<file path="src/rtl/mem_arbiter_if.sv">
// mem_arbiter_if: fetch/data requester ports and memory bus of the arbiter.
// The arbiter takes the slave view; the surrounding stages and memory drive the master view.
interface mem_arbiter_if #(
   parameter int ADDR_W = 32,
   parameter int DATA_W = 32
);
   logic                if_req;
   logic [ADDR_W-1:0]   if_addr;
   logic                if_rvalid;
   logic [DATA_W-1:0]   if_rdata;
   logic                dm_req;
   logic                dm_we;
   logic [ADDR_W-1:0]   dm_addr;
   logic [DATA_W-1:0]   dm_wdata;
   logic [DATA_W/8-1:0] dm_be;
   logic                dm_rvalid;
   logic [DATA_W-1:0]   dm_rdata;
   logic                mem_valid;
   logic                mem_ready;
   logic                mem_we;
   logic [ADDR_W-1:0]   mem_addr;
   logic [DATA_W-1:0]   mem_wdata;
   logic [DATA_W/8-1:0] mem_be;
   logic                mem_rvalid;
   logic [DATA_W-1:0]   mem_rdata;
   logic                busy;
   logic                stray_rsp;
   modport slave (
      input  if_req, if_addr, dm_req, dm_we, dm_addr, dm_wdata, dm_be, mem_ready, mem_rvalid, mem_rdata,
      output if_rvalid, if_rdata, dm_rvalid, dm_rdata, mem_valid, mem_we, mem_addr, mem_wdata, mem_be,
             busy, stray_rsp
   );
   modport master (
      output if_req, if_addr, dm_req, dm_we, dm_addr, dm_wdata, dm_be, mem_ready, mem_rvalid, mem_rdata,
      input  if_rvalid, if_rdata, dm_rvalid, dm_rdata, mem_valid, mem_we, mem_addr, mem_wdata, mem_be,
             busy, stray_rsp
   );
endinterface

</file>
<file path="src/rtl/mem_arbiter.sv">
// mem_arbiter: shares one memory port between fetch and data stages, one transaction outstanding.
// Data wins by default; define MEM_ARB_STARVE_GUARD_EN to bound how long fetch can be locked out.
module mem_arbiter #(
   parameter int ADDR_W     = 32,
   parameter int DATA_W     = 32,
   parameter int STARVE_MAX = 4
) (
   input logic          clk,
   input logic          reset,
   mem_arbiter_if.slave bus
);
   localparam int BE_W = DATA_W / 8;
   typedef enum logic [1:0] {IDLE, REQ, WAIT} state_t;
   state_t            state_q, state_d;
   logic              owner_q, owner_d;
   logic              we_q, we_d;
   logic [ADDR_W-1:0] addr_q, addr_d;
   logic [DATA_W-1:0] wdata_q, wdata_d;
   logic [BE_W-1:0]   be_q, be_d;
   logic              stray_q, stray_d;
   logic              any_req, force_if, pick_if, rsp;
   assign any_req = bus.if_req | bus.dm_req;
   assign pick_if = bus.if_req & (~bus.dm_req | force_if);
   assign rsp     = (state_q == WAIT) & bus.mem_rvalid;
`ifdef MEM_ARB_STARVE_GUARD_EN
   localparam int CNT_W = $clog2(STARVE_MAX + 1);
   logic [CNT_W-1:0] cnt_q, cnt_d;
   // Counting stops at STARVE_MAX because that value forces the next grant to fetch, which clears it.
   assign force_if = cnt_q == CNT_W'(STARVE_MAX);
   assign cnt_d    = (state_q != IDLE) ? cnt_q : (!bus.if_req || pick_if) ? '0 : cnt_q + 1'b1;
   always_ff @(posedge clk) cnt_q <= reset ? '0 : cnt_d;
`else
   assign force_if = 1'b0;
`endif
   always_ff @(posedge clk) begin
      if (reset) begin
         state_q <= IDLE;
         owner_q <= 1'b0;
         we_q    <= 1'b0;
         addr_q  <= '0;
         wdata_q <= '0;
         be_q    <= '0;
         stray_q <= 1'b0;
      end else begin
         state_q <= state_d;
         owner_q <= owner_d;
         we_q    <= we_d;
         addr_q  <= addr_d;
         wdata_q <= wdata_d;
         be_q    <= be_d;
         stray_q <= stray_d;
      end
   end
   always_comb begin
      state_d = state_q;
      owner_d = owner_q;
      we_d    = we_q;
      addr_d  = addr_q;
      wdata_d = wdata_q;
      be_d    = be_q;
      stray_d = stray_q | (bus.mem_rvalid & (state_q != WAIT));
      if (state_q == IDLE && any_req) begin
         state_d = REQ;
         owner_d = ~pick_if;
         we_d    = ~pick_if & bus.dm_we;
         addr_d  = pick_if ? bus.if_addr : bus.dm_addr;
         wdata_d = pick_if ? '0 : bus.dm_wdata;
         be_d    = pick_if ? '1 : bus.dm_be;
      end
      if (state_q == REQ && bus.mem_ready) state_d = WAIT;
      if (rsp) state_d = IDLE;
   end
   always_comb begin
      bus.mem_valid = state_q == REQ;
      bus.busy      = state_q != IDLE;
      bus.if_rvalid = rsp & ~owner_q;
      bus.dm_rvalid = rsp & owner_q;
      bus.if_rdata  = (rsp & ~owner_q) ? bus.mem_rdata : '0;
      bus.dm_rdata  = (rsp & owner_q) ? bus.mem_rdata : '0;
      bus.mem_we    = we_q;
      bus.mem_addr  = addr_q;
      bus.mem_wdata = wdata_q;
      bus.mem_be    = be_q;
      bus.stray_rsp = stray_q;
   end
endmodule
</file>
<file path="src/flat_wrapper.sv">
// flat-port wrapper written by rule: the top's interface ports become plain ports
module mem_arbiter_flat 
#(
   parameter int ADDR_W     = 32,
   parameter int DATA_W     = 32,
   parameter int STARVE_MAX = 4
)
  (clk, reset, bus_if_req, bus_if_addr, bus_dm_req, bus_dm_we, bus_dm_addr, bus_dm_wdata, bus_dm_be, bus_mem_ready, bus_mem_rvalid, bus_mem_rdata, bus_if_rvalid, bus_if_rdata, bus_dm_rvalid, bus_dm_rdata, bus_mem_valid, bus_mem_we, bus_mem_addr, bus_mem_wdata, bus_mem_be, bus_busy, bus_stray_rsp);
  mem_arbiter_if #(.ADDR_W(ADDR_W), .DATA_W(DATA_W)) bus_i ();
  input logic clk;
  input logic reset;
  input wire logic [$bits(bus_i.if_req)-1:0] bus_if_req;
  input wire logic [$bits(bus_i.if_addr)-1:0] bus_if_addr;
  input wire logic [$bits(bus_i.dm_req)-1:0] bus_dm_req;
  input wire logic [$bits(bus_i.dm_we)-1:0] bus_dm_we;
  input wire logic [$bits(bus_i.dm_addr)-1:0] bus_dm_addr;
  input wire logic [$bits(bus_i.dm_wdata)-1:0] bus_dm_wdata;
  input wire logic [$bits(bus_i.dm_be)-1:0] bus_dm_be;
  input wire logic [$bits(bus_i.mem_ready)-1:0] bus_mem_ready;
  input wire logic [$bits(bus_i.mem_rvalid)-1:0] bus_mem_rvalid;
  input wire logic [$bits(bus_i.mem_rdata)-1:0] bus_mem_rdata;
  output wire logic [$bits(bus_i.if_rvalid)-1:0] bus_if_rvalid;
  output wire logic [$bits(bus_i.if_rdata)-1:0] bus_if_rdata;
  output wire logic [$bits(bus_i.dm_rvalid)-1:0] bus_dm_rvalid;
  output wire logic [$bits(bus_i.dm_rdata)-1:0] bus_dm_rdata;
  output wire logic [$bits(bus_i.mem_valid)-1:0] bus_mem_valid;
  output wire logic [$bits(bus_i.mem_we)-1:0] bus_mem_we;
  output wire logic [$bits(bus_i.mem_addr)-1:0] bus_mem_addr;
  output wire logic [$bits(bus_i.mem_wdata)-1:0] bus_mem_wdata;
  output wire logic [$bits(bus_i.mem_be)-1:0] bus_mem_be;
  output wire logic [$bits(bus_i.busy)-1:0] bus_busy;
  output wire logic [$bits(bus_i.stray_rsp)-1:0] bus_stray_rsp;
  assign bus_i.if_req = bus_if_req;
  assign bus_i.if_addr = bus_if_addr;
  assign bus_i.dm_req = bus_dm_req;
  assign bus_i.dm_we = bus_dm_we;
  assign bus_i.dm_addr = bus_dm_addr;
  assign bus_i.dm_wdata = bus_dm_wdata;
  assign bus_i.dm_be = bus_dm_be;
  assign bus_i.mem_ready = bus_mem_ready;
  assign bus_i.mem_rvalid = bus_mem_rvalid;
  assign bus_i.mem_rdata = bus_mem_rdata;
  assign bus_if_rvalid = bus_i.if_rvalid;
  assign bus_if_rdata = bus_i.if_rdata;
  assign bus_dm_rvalid = bus_i.dm_rvalid;
  assign bus_dm_rdata = bus_i.dm_rdata;
  assign bus_mem_valid = bus_i.mem_valid;
  assign bus_mem_we = bus_i.mem_we;
  assign bus_mem_addr = bus_i.mem_addr;
  assign bus_mem_wdata = bus_i.mem_wdata;
  assign bus_mem_be = bus_i.mem_be;
  assign bus_busy = bus_i.busy;
  assign bus_stray_rsp = bus_i.stray_rsp;
  mem_arbiter #(.ADDR_W(ADDR_W), .DATA_W(DATA_W), .STARVE_MAX(STARVE_MAX)) u_core (.clk(clk), .reset(reset), .bus(bus_i));
endmodule
</file>
<file path="config.mk">
export PLATFORM = asap7
export DESIGN_NAME = mem_arbiter_flat
export DESIGN_NICKNAME = d
export VERILOG_FILES = /design/src/rtl/mem_arbiter_if.sv /design/src/rtl/mem_arbiter.sv /design/src/flat_wrapper.sv
export SDC_FILE = /design/constraint.sdc
export NUM_CORES = 1
export LEC_CHECK = 0
export BUFFER_PORTS_ARGS = -buffer_cell BUFx2_ASAP7_75t_R
export CORE_UTILIZATION = 25
export CORNER = TC
export DETAILED_ROUTE_END_ITERATION = 8
export GPL_ROUTABILITY_DRIVEN = 0
export HOLD_SLACK_MARGIN = 5.0
export PLACE_DENSITY = 0.55
export SLEW_MARGIN = 15
export SYNTH_ARGS = -nofsm -noshare
export SYNTH_HDL_FRONTEND = slang
export SYNTH_SLANG_ARGS = --single-unit
</file>
<file path="constraint.sdc">
# times in ps, capacitances in fF
create_clock -name clk -period 320 [get_ports clk]
set_input_delay 64 -clock clk [delete_from_list [all_inputs] [get_ports clk]]
set_output_delay 64 -clock clk [all_outputs]
set_load 2 [all_outputs]
</file>
<file path="asap7_excerpts/config.mk">
# From asap7/config.mk (excerpt)
# A value set with ?= is a default, which the design's own settings replace.
export DONT_USE_CELLS          = *x1p*_ASAP7* *xp*_ASAP7*
export DONT_USE_CELLS          += SDF* ICG*
export IO_PLACER_H             ?= M4
export IO_PLACER_V             ?= M5
export MIN_ROUTING_LAYER       ?= M2
export MIN_CLK_ROUTING_LAYER   ?= M4
export MAX_ROUTING_LAYER       ?= M7
</file>
<file path="asap7_excerpts/tech.lef">
# From asap7/lef/asap7_tech_1x_201209.lef (excerpt)
LAYER M2
  TYPE ROUTING ;
  DIRECTION HORIZONTAL ;
  WIDTH 0.018 ;
  PITCH 0.045 0.036 ;
END M2
LAYER M3
  TYPE ROUTING ;
  DIRECTION VERTICAL ;
  PITCH 0.036 ;
  WIDTH 0.018 ;
END M3
LAYER M4
  TYPE ROUTING ;
  DIRECTION HORIZONTAL ;
  PITCH 0.048 ;
  WIDTH 0.024 ;
END M4
LAYER M5
  TYPE ROUTING ;
  DIRECTION VERTICAL ;
  PITCH 0.048 ;
  WIDTH 0.024 ;
END M5
LAYER M6
  TYPE ROUTING ;
  DIRECTION HORIZONTAL ;
  PITCH 0.064 ;
  WIDTH 0.032 ;
END M6
LAYER M7
  TYPE ROUTING ;
  DIRECTION VERTICAL ;
  PITCH 0.064 ;
  WIDTH 0.032 ;
  TYPE ROUTING ;
  DIRECTION VERTICAL ;
END M7
# From asap7/lef/asap7sc7p5t_28_R_1x_220121a.lef (excerpt)
SITE asap7sc7p5t
  CLASS CORE ;
  SIZE 0.054 BY 0.270 ;
END asap7sc7p5t
</file>
<file path="asap7_excerpts/setRC.tcl">
# From asap7/setRC.tcl (excerpt)
# Resistance in kohm and capacitance in fF, per um of wire. Final timing uses extracted values instead.
set_layer_rc -layer M2 -resistance 4.62311E-02 -capacitance 1.84542E-01
set_layer_rc -layer M3 -resistance 3.63251E-02 -capacitance 1.53955E-01
set_layer_rc -layer M4 -resistance 2.03083E-02 -capacitance 1.89434E-01
set_layer_rc -layer M5 -resistance 1.93005E-02 -capacitance 1.71593E-01
set_layer_rc -layer M6 -resistance 1.18619E-02 -capacitance 1.76146E-01
set_layer_rc -layer M7 -resistance 1.25311E-02 -capacitance 1.47030E-01
set_wire_rc -signal -resistance 3.23151E-02 -capacitance 1.73323E-01
set_wire_rc -clock -resistance 5.13971E-02 -capacitance 1.44549E-01
</file>
<file path="asap7_excerpts/cells.lib">
/* Excerpt of the cell library that the flow read, with its values unchanged. Cells: for some kinds
   of gate, the type with the most instances after synthesis. Some cells of the worst setup path
   after synthesis are included. Delay tables are given for some arcs of that path, cut to the rows
   and columns near its slews and loads. All files have the units and conditions of the first.
   Everything else is left out. */
/* asap7/lib/NLDM/asap7sc7p5t_INVBUF_RVT_TT_nldm_220122.lib.gz */
library (asap7sc7p5t_INVBUF_RVT_TT_nldm_211120) {
  delay_model : table_lookup;
  capacitive_load_unit (1,ff);
  leakage_power_unit : "1pW";
  time_unit : "1ps";
  voltage_unit : "1V";
  input_threshold_pct_fall : 50;
  input_threshold_pct_rise : 50;
  nom_temperature : 25;
  nom_voltage : 0.7;
  output_threshold_pct_fall : 50;
  output_threshold_pct_rise : 50;
  slew_lower_threshold_pct_fall : 10;
  slew_lower_threshold_pct_rise : 10;
  slew_upper_threshold_pct_fall : 90;
  slew_upper_threshold_pct_rise : 90;
  operating_conditions (PVT_0P7V_25C) {
    process : 1;
    temperature : 25;
    voltage : 0.7;
  }
  lu_table_template (delay_template_7x7_x1) {
    variable_1 : input_net_transition;
    variable_2 : total_output_net_capacitance;
  }
  cell (BUFx2_ASAP7_75t_R) {
    area : 0.0729;
    pin (Y) {
      direction : output;
      function : "A";
      max_capacitance : 92.16;
      timing () {
        related_pin : "A";
        timing_sense : positive_unate;
        timing_type : combinational;
        cell_rise (delay_template_7x7_x1) {
          index_1 ("20, 40");
          index_2 ("2.88, 5.76");
          values ( \
            "25.515, 31.5351", \
            "31.04, 37.1229" \
          );
        }
      }
    }
    pin (A) {
      direction : input;
      capacitance : 0.534279;
    }
  }
  cell (INVx1_ASAP7_75t_R) {
    area : 0.04374;
    leakage_power () {
      value : 51.1588;
    }
    pin (Y) {
      direction : output;
      function : "!A";
      max_capacitance : 46.08;
      timing () {
        related_pin : "A";
        timing_sense : negative_unate;
        timing_type : combinational;
        cell_rise (delay_template_7x7_x1) {
          index_1 ("10, 20, 40");
          index_2 ("1.44, 2.88, 5.76");
          values ( \
            "11.6159, 17.3129, 28.738", \
            "15.2686, 21.1646, 32.4575", \
            "20.6986, 28.2361, 39.9619" \
          );
        }
      }
    }
    pin (A) {
      direction : input;
      capacitance : 0.619928;
    }
  }
}
/* asap7/lib/NLDM/asap7sc7p5t_OA_RVT_TT_nldm_211120.lib.gz */
library (asap7sc7p5t_OA_RVT_TT_nldm_211120) {
  cell (OA21x2_ASAP7_75t_R) {
    area : 0.10206;
    leakage_power () {
      value : 177.822;
    }
    pin (Y) {
      direction : output;
      function : "(A1 * B) + (A2 * B)";
      max_capacitance : 92.16;
    }
    pin (A1) {
      direction : input;
      capacitance : 0.554684;
    }
    pin (A2) {
      direction : input;
      capacitance : 0.584891;
    }
    pin (B) {
      direction : input;
      capacitance : 0.572654;
    }
  }
}
/* asap7/lib/NLDM/asap7sc7p5t_SEQ_RVT_TT_nldm_220123.lib */
library (asap7sc7p5t_SEQ_RVT_TT_nldm_220123) {
  lu_table_template (delay_template_7x7) {
    variable_1 : input_net_transition;
    variable_2 : total_output_net_capacitance;
  }
  cell (DFFHQNx1_ASAP7_75t_R) {
    area : 0.2916;
    leakage_power () {
      value : 229.737;
    }
    pin (QN) {
      direction : output;
      function : "IQN";
      max_capacitance : 46.08;
      timing () {
        related_pin : "CLK";
        timing_sense : non_unate;
        timing_type : rising_edge;
        cell_fall (delay_template_7x7) {
          index_1 ("5, 10");
          index_2 ("0.72, 1.44, 2.88");
          values ( \
            "45.3965, 50.6291, 58.9449", \
            "47.1353, 52.3665, 60.6831" \
          );
        }
      }
    }
    pin (CLK) {
      direction : input;
      capacitance : 0.474736;
    }
    pin (D) {
      direction : input;
      capacitance : 0.558822;
    }
    ff (IQN,IQNN) {
      clocked_on : "CLK";
      next_state : "!D";
    }
  }
}
/* asap7/lib/NLDM/asap7sc7p5t_SIMPLE_RVT_TT_nldm_211120.lib.gz */
library (asap7sc7p5t_SIMPLE_RVT_TT_nldm_211120) {
  lu_table_template (delay_template_7x7_x1) {
    variable_1 : input_net_transition;
    variable_2 : total_output_net_capacitance;
  }
  cell (AND2x2_ASAP7_75t_R) {
    area : 0.08748;
    leakage_power () {
      value : 149.786;
    }
    pin (Y) {
      direction : output;
      function : "(A * B)";
      max_capacitance : 92.16;
    }
    pin (A) {
      direction : input;
      capacitance : 0.483326;
    }
    pin (B) {
      direction : input;
      capacitance : 0.526322;
    }
  }
  cell (AND4x1_ASAP7_75t_R) {
    area : 0.10206;
    pin (Y) {
      direction : output;
      function : "(A * B * C * D)";
      max_capacitance : 46.08;
      timing () {
        related_pin : "B";
        timing_sense : positive_unate;
        timing_type : combinational;
        cell_rise (delay_template_7x7_x1) {
          index_1 ("10, 20, 40");
          index_2 ("2.88, 5.76");
          values ( \
            "40.2012, 52.5087", \
            "42.3627, 54.6418", \
            "46.6872, 59.0501" \
          );
        }
      }
    }
    pin (A) {
      direction : input;
      capacitance : 0.59462;
    }
    pin (B) {
      direction : input;
      capacitance : 0.552521;
    }
    pin (C) {
      direction : input;
      capacitance : 0.549304;
    }
    pin (D) {
      direction : input;
      capacitance : 0.567779;
    }
  }
}
</file>
# Word-level counts from Yosys, hierarchy flattened
# Cells that the tools add are included.
[totals]
wordCells = 36
reg_bits = 73
input_bits = 139
ram_bits = 0
mem_bits_ro = 0
out_inout_bits = 138
latch_bits = 0
mem_count = 0
[op_classes]
bitwise = 11
muxes = 7
eq_ne = 3
addsub = 0
reduce_logical = 7
div_mod_pow = 0
n_mul = 0
shift = 0
magnitude_cmp = 0
[op_table]
columns = ["op", "count"]
rows = [
  ["$mux 32", 4],
  ["$and 1x1->1", 6],
  ["$mux 2", 2],
  ["$mux 4", 1],
  ["$reduce_bool 2->1", 2],
  ["$not 1->1", 3],
  ["$reduce_or 3->1", 1],
  ["$eq 2x1->1 const B", 1],
  ["$eq 2x2->1 const B", 1],
  ["$logic_and 1x1->1", 2],
  ["$logic_not 2->1", 1],
  ["$ne 2x2->1 const B", 1],
  ["$or 1x1->1", 2],
  ["$reduce_or 2->1", 1],
]

# Depth between registers and ports, before layout
[logic_depth]
word_depth = 4
ltp_mapped = 6
ltp_nobuf = 3

# Least setup slack after synthesis
# Ideal clock, no wire load.
[synth_timing]
kind = "reg2out"
from = "register u_core.state_q[1]"
to = "output bus_if_rdata[10]"
slack_ps = 64.2
required_ps = 256.0
path_stages_with_launch = 6
t_arrival_ps = 191.8
path_buffers = 2
cell_sequence = "DFFHQNx1 -> BUFx6f -> INVx1 -> AND4x1 -> BUFx2 -> AND2x2"
[synth_between]
elab_chain_len = 4
[synth_rtl]
columns = ["element", "line_no", "source"]
rows = [
  ["from (decl)", "mem_arbiter.sv:14", "state_t state_q, state_d;"],
  ["from (signal assigned)", "mem_arbiter.sv:45", "state_q <= state_d;"],
  ["$eq 2x2->1", "mem_arbiter.sv:24", "assign rsp = (state_q == WAIT) & bus.mem_rvalid;"],
  ["$and 1x1->1", "mem_arbiter.sv:24", ""],
  ["$and 1x1->1", "mem_arbiter.sv:78", "bus.if_rdata = (rsp & ~owner_q) ? bus.mem_rdata : '0;"],
  ["$mux 32", "mem_arbiter.sv:78", ""],
  ["to (decl)", "flat_wrapper.sv:23", "output wire logic [$bits(bus_i.if_rdata)-1:0] bus_if_rdata;"],
]
# Every way passes these cells.

# Worst setup path after layout
[layout_timing]
from = "register u_core.state_q[1]"
to = "output bus_if_rdata[2]"
# The elaborated chain is that of the path after synthesis.

# The excerpt's cells in the synthesized netlist
[synth_cells_by_type]
columns = ["cell_type", "count", "area_um2"]
rows = [
  ["INVx1", 109, 4.768],
  ["AND2x2", 98, 8.573],
  ["OA21x2", 77, 7.859],
  ["DFFHQNx1", 73, 21.287],
  ["BUFx2", 24, 1.750],
  ["AND4x1", 2, 0.204],
  ["other types (12)", 125, 17.773],
  ["total", 508, 62.213],
]

# Cell delays on the worst setup path before layout
# Ideal clock, no wire load.
[synth_launch]
kind = "reg2out"
launch_clk_at_ps = 0.0
[synth_path_arcs]
columns = ["cell_type", "arc", "edges", "input_slew_ps", "output_load_fF", "arc_delay_ps"]
rows = [
  ["DFFHQNx1", "CLK->QN", "rise->fall", 0.0, 1.20, 47.2],
  ["BUFx6f", "A->Y", "fall->fall", 22.9, 6.92, 25.1],
  ["INVx1", "A->Y", "fall->rise", 12.8, 1.65, 13.5],
  ["AND4x1", "B->Y", "rise->rise", 17.9, 3.28, 43.6],
  ["BUFx2", "A->Y", "rise->rise", 36.3, 5.26, 35.0],
  ["AND2x2", "B->Y", "rise->rise", 27.2, 2.00, 27.3],
]
[synth_capture]
t_arrival_ps = 191.8
required_ps = 256.0
slack_ps = 64.2

==> summary.md <==
| Metric | Value |
|---|---|
| Result of the run | `finished with violations` |
| Failing checks | `negative setup slack` |
| Critical path peak fanout | `8` |
| Die area | `316 sq um` |
| Fraction of the yosys area taken by sequential cells | `approximately 34%` |
| Core Area | `around 250 sq um` |
| Post-route M2 wirelength | `745 um` |
| Hold Violations, Final | `0` |
| Warnings from Yosys | `1` |
| Most frequent cells in the layout | `222 x BUFx2_ASAP7_75t_R, 107 x INVx1_ASAP7_75t_R, 79 x AND2x2_ASAP7_75t_R` |
| Routed wire length | `1810 um` |
| Total inserted antenna cells | `0` |
| TritonCTS Buffers | `9` |
| Synthesized area per cell | `0.122 sq um` |
| Mapped Cells | `508` |
| Deepest clock path buffer count | `2` |
| Number of max-slew violations in the final report | `0` |
| # clock sinks | `73` |
| DRC Markers | `0` |
| Routed length on M4 | `about 180 um` |
| Critical path startpoint | `u_core.state_q[1]$_SDFFE_PP0P_` |
| Core Util, Final | `36.4%` |
| Peak ir drop on the vdd network | `2.88 mV` |
| Final setup violation count | `46` |
| Y dimension of the die | `about 18 um` |
| Via-per-instance ratio | `5.95` |
| Actual transition at the worst max-transition pin | `117 ps` |
| Wire length of the first global-routing pass | `2710 um` |
| Unrepaired setup endpoints after global routing | `yes` |
| Yosys reg bits | `73` |
| CTS root buffer | `BUFx4_ASAP7_75t_R` |
| Capture point of the worst path | `bus_if_rdata[2]` |
| Kind of end point of the critical path | `output port` |
| Reg-to-reg critical path startpoint | `u_core.state_q[1]$_SDFFE_PP0P_` |
| Leak pwr | `0.0932 uW` |
| Power density normalized to cell area | `between 8000 and 9000 nW/um^2` |
| Hold crit path type | `input pin to register` |
| Fillers | `1228` |
| Share of the cycle needed by the critical path after routing | `102%` |
| Global route overflow | `0` |
| GRT Total Usage | `6.71%` |
| Most common cell after layout, fill and taps aside | `BUFx2_ASAP7_75t_R` |
| Fraction of layout instances using a drive strength above 1 | `between 60% and 70%` |
| Design Power | `769 uW` |
| Via count of the first global-routing pass | `between 5000 and 6000` |
| Post-route worst hold slack | `12.0 ps` |
| Number of design-rule violations left by the first detailed-router iteration | `49` |
| WL M3 | `740 um` |
| Share of flip-flops with an asynchronous set or reset after synthesis | `0%` |
| CTS Hold Buffers Added | `0` |
| Data arrival time of the critical path | `around 260 ps` |
| CTS H-tree depth | `3` |
| Combined area of all synthesized cells | `just over 60 sq um` |
| Overall via count from detail_route | `5313` |
| Cells on worst reg2reg path | `6` |
| Worst skew pair latency | `between 60 and 70 ps` |
| Non-Filler Instances | `893` |
| Flop2flop setup slack | `~38 ps` |
| Kind of critical path | `register to output port` |
| Die boundary width | `17.8 um` |
| Maximum Capacitance Violations | `0` |
| TritonCTS clock tree | `done` |
| Effective utilization at floorplan | `25.3%` |
| Top Ports | `277` |
| Main flop type after synthesis | `DFFHQNx1_ASAP7_75t_R` |
| Pin count of the biggest net entering global routing | `37` |
| Input/output buffers | `between 200 and 300` |
| Wire length per cell after detailed routing | `2.02 um` |
| Cell Count Post-Placement | `approximately 870` |
| Max Freq | `approximately 3100 MHz` |
| Remaining number of nets flagged by the antenna check after routing | `0` |
| HP Start | `reset` |
| Worst Setup Slack, final | `-5.44 ps` |
| Type of element launching the critical path | `register` |
| Worst slew margin | `63.3%` |
| Post-synthesis to final-layout area growth | `43.8%` |
| Critical R2R Capture | `u_core.bus.mem_wdata[28]$_SDFFE_PP0P_` |
| Router iterations before antenna repair | `3` |
| Post-route minimum period | `around 330 ps` |
| HPWL reported at the end of detailed placement | `1340 um` |
| Post-synth cell types | `18` |
| Synth Net Count | `647` |
| Post-layout nets | `911` |
| Clock transition at the register clock pins on the worst setup and hold paths after CTS | `27 ps` |
| Data required time of the critical path | `256 ps` |
| Max Clock Skew | `4.94 ps` |
| Standard-cell row count | `58` |
## power breakdown
part | switching, uW | leakage, uW | internal, uW
logic | 118 | 0.0741 | 123
clock network | 107 | 0.00263 | 105
registers | 11.0 | 0.0165 | 305
## per-stage QoR
stage	cell area, sq um	setup TNS [ps]	setup WS [ps]
2_1_floorplan	62.2	0	64.2
3_3_place_gp	83.5	0	56.6
3_5_place_dp	83.5	0	55.7
4_1_cts	86.3	-51.6	-3.91
5_1_grt	89.5	-655	-15.1
6_report	89.5	-114	-5.44
## per-layer routing
layer  vias to the layer above  global-route usage, %  part of all wire, %
M1                        2151                      -                    -
M2                        2635                   14.8                   41
M3                         351                   11.5                   41
M4                         176                   4.16                   10
M5                           0                   2.93                  7.5
M6                           0                      0                    0
M7                           -                      0                    0
## synth_stat cells (all sizes together), types with 2 or more instances
cell	instances	share of area [%]
AND3	32	4.5
AND2	98	14
AND4	2	0.33
AO21	2	0.28
OA21	77	13
NOR2	2	0.28
OA31	32	11
BUF	44	6.5
OAI22	33	7.7
DFFHQN	73	34
INV	109	7.7
## cell type report
cell class	instances	area (sq um)	share of cell area [%]
Multi-Input combinational cell	282	33.3	37.2
Clock buffer	12	1.63	1.83
Tap cell	116	3.38	3.78
Timing Repair Buffer	297	24.7	27.6
Inverter	109	4.80	5.36
Clock inverter	4	0.379	0.424
Sequential cell	73	21.3	23.8
## critical path, stage by stage (launching register included)
cell and delay, ps:
DFFHQNx1_ASAP7_75t_R 61, INVx2_ASAP7_75t_R 15, AND4x2_ASAP7_75t_R 50, BUFx6f_ASAP7_75t_R 28, AND2x2_ASAP7_75t_R 22, BUFx3_ASAP7_75t_R 18
## logic make-up after synthesis
kind of cell,Yosys count,share of synthesized area [%]
buf+inv,153,14.1
compound gates,146,32.3
simple gates,136,19.4
flops,73,34.2
## worst min path at each step
| stage | to | slack, ps | cells after the start |
|---|---|---|---|
| finish | u_core.state_q[0]$_SDFFE_PP0P_ | 12 | 2 |
| floorplan | u_core.state_q[0]$_SDFFE_PP0P_ | 59 | 1 |
| CTS | u_core.state_q[0]$_SDFFE_PP0P_ | 11 | 2 |
| detailed placement | u_core.bus.stray_rsp$_SDFF_PP0_ | 68 | 2 |
| global placement | u_core.bus.stray_rsp$_SDFF_PP0_ | 68 | 2 |
| global route | u_core.state_q[0]$_SDFFE_PP0P_ | 9 | 2 |
## timing repair
item | 4_1_cts | 5_1_grt
setup endpoints to repair | 64 | 64
pin swaps | 0 | 15
setup buffers | 0 | 1
cloned | 2 | 3
resized for setup | 34 | 88
## flip-flops by register name, indices dropped and copies added, names as in the netlist
signal                count
u_core.bus.mem_addr      32
u_core.bus.mem_be         4
u_core.bus.mem_wdata     32
u_core.bus.mem_we         1
u_core.bus.stray_rsp      1
u_core.owner_q            1
u_core.state_q            2
Power figures use the tool's default switching activity.
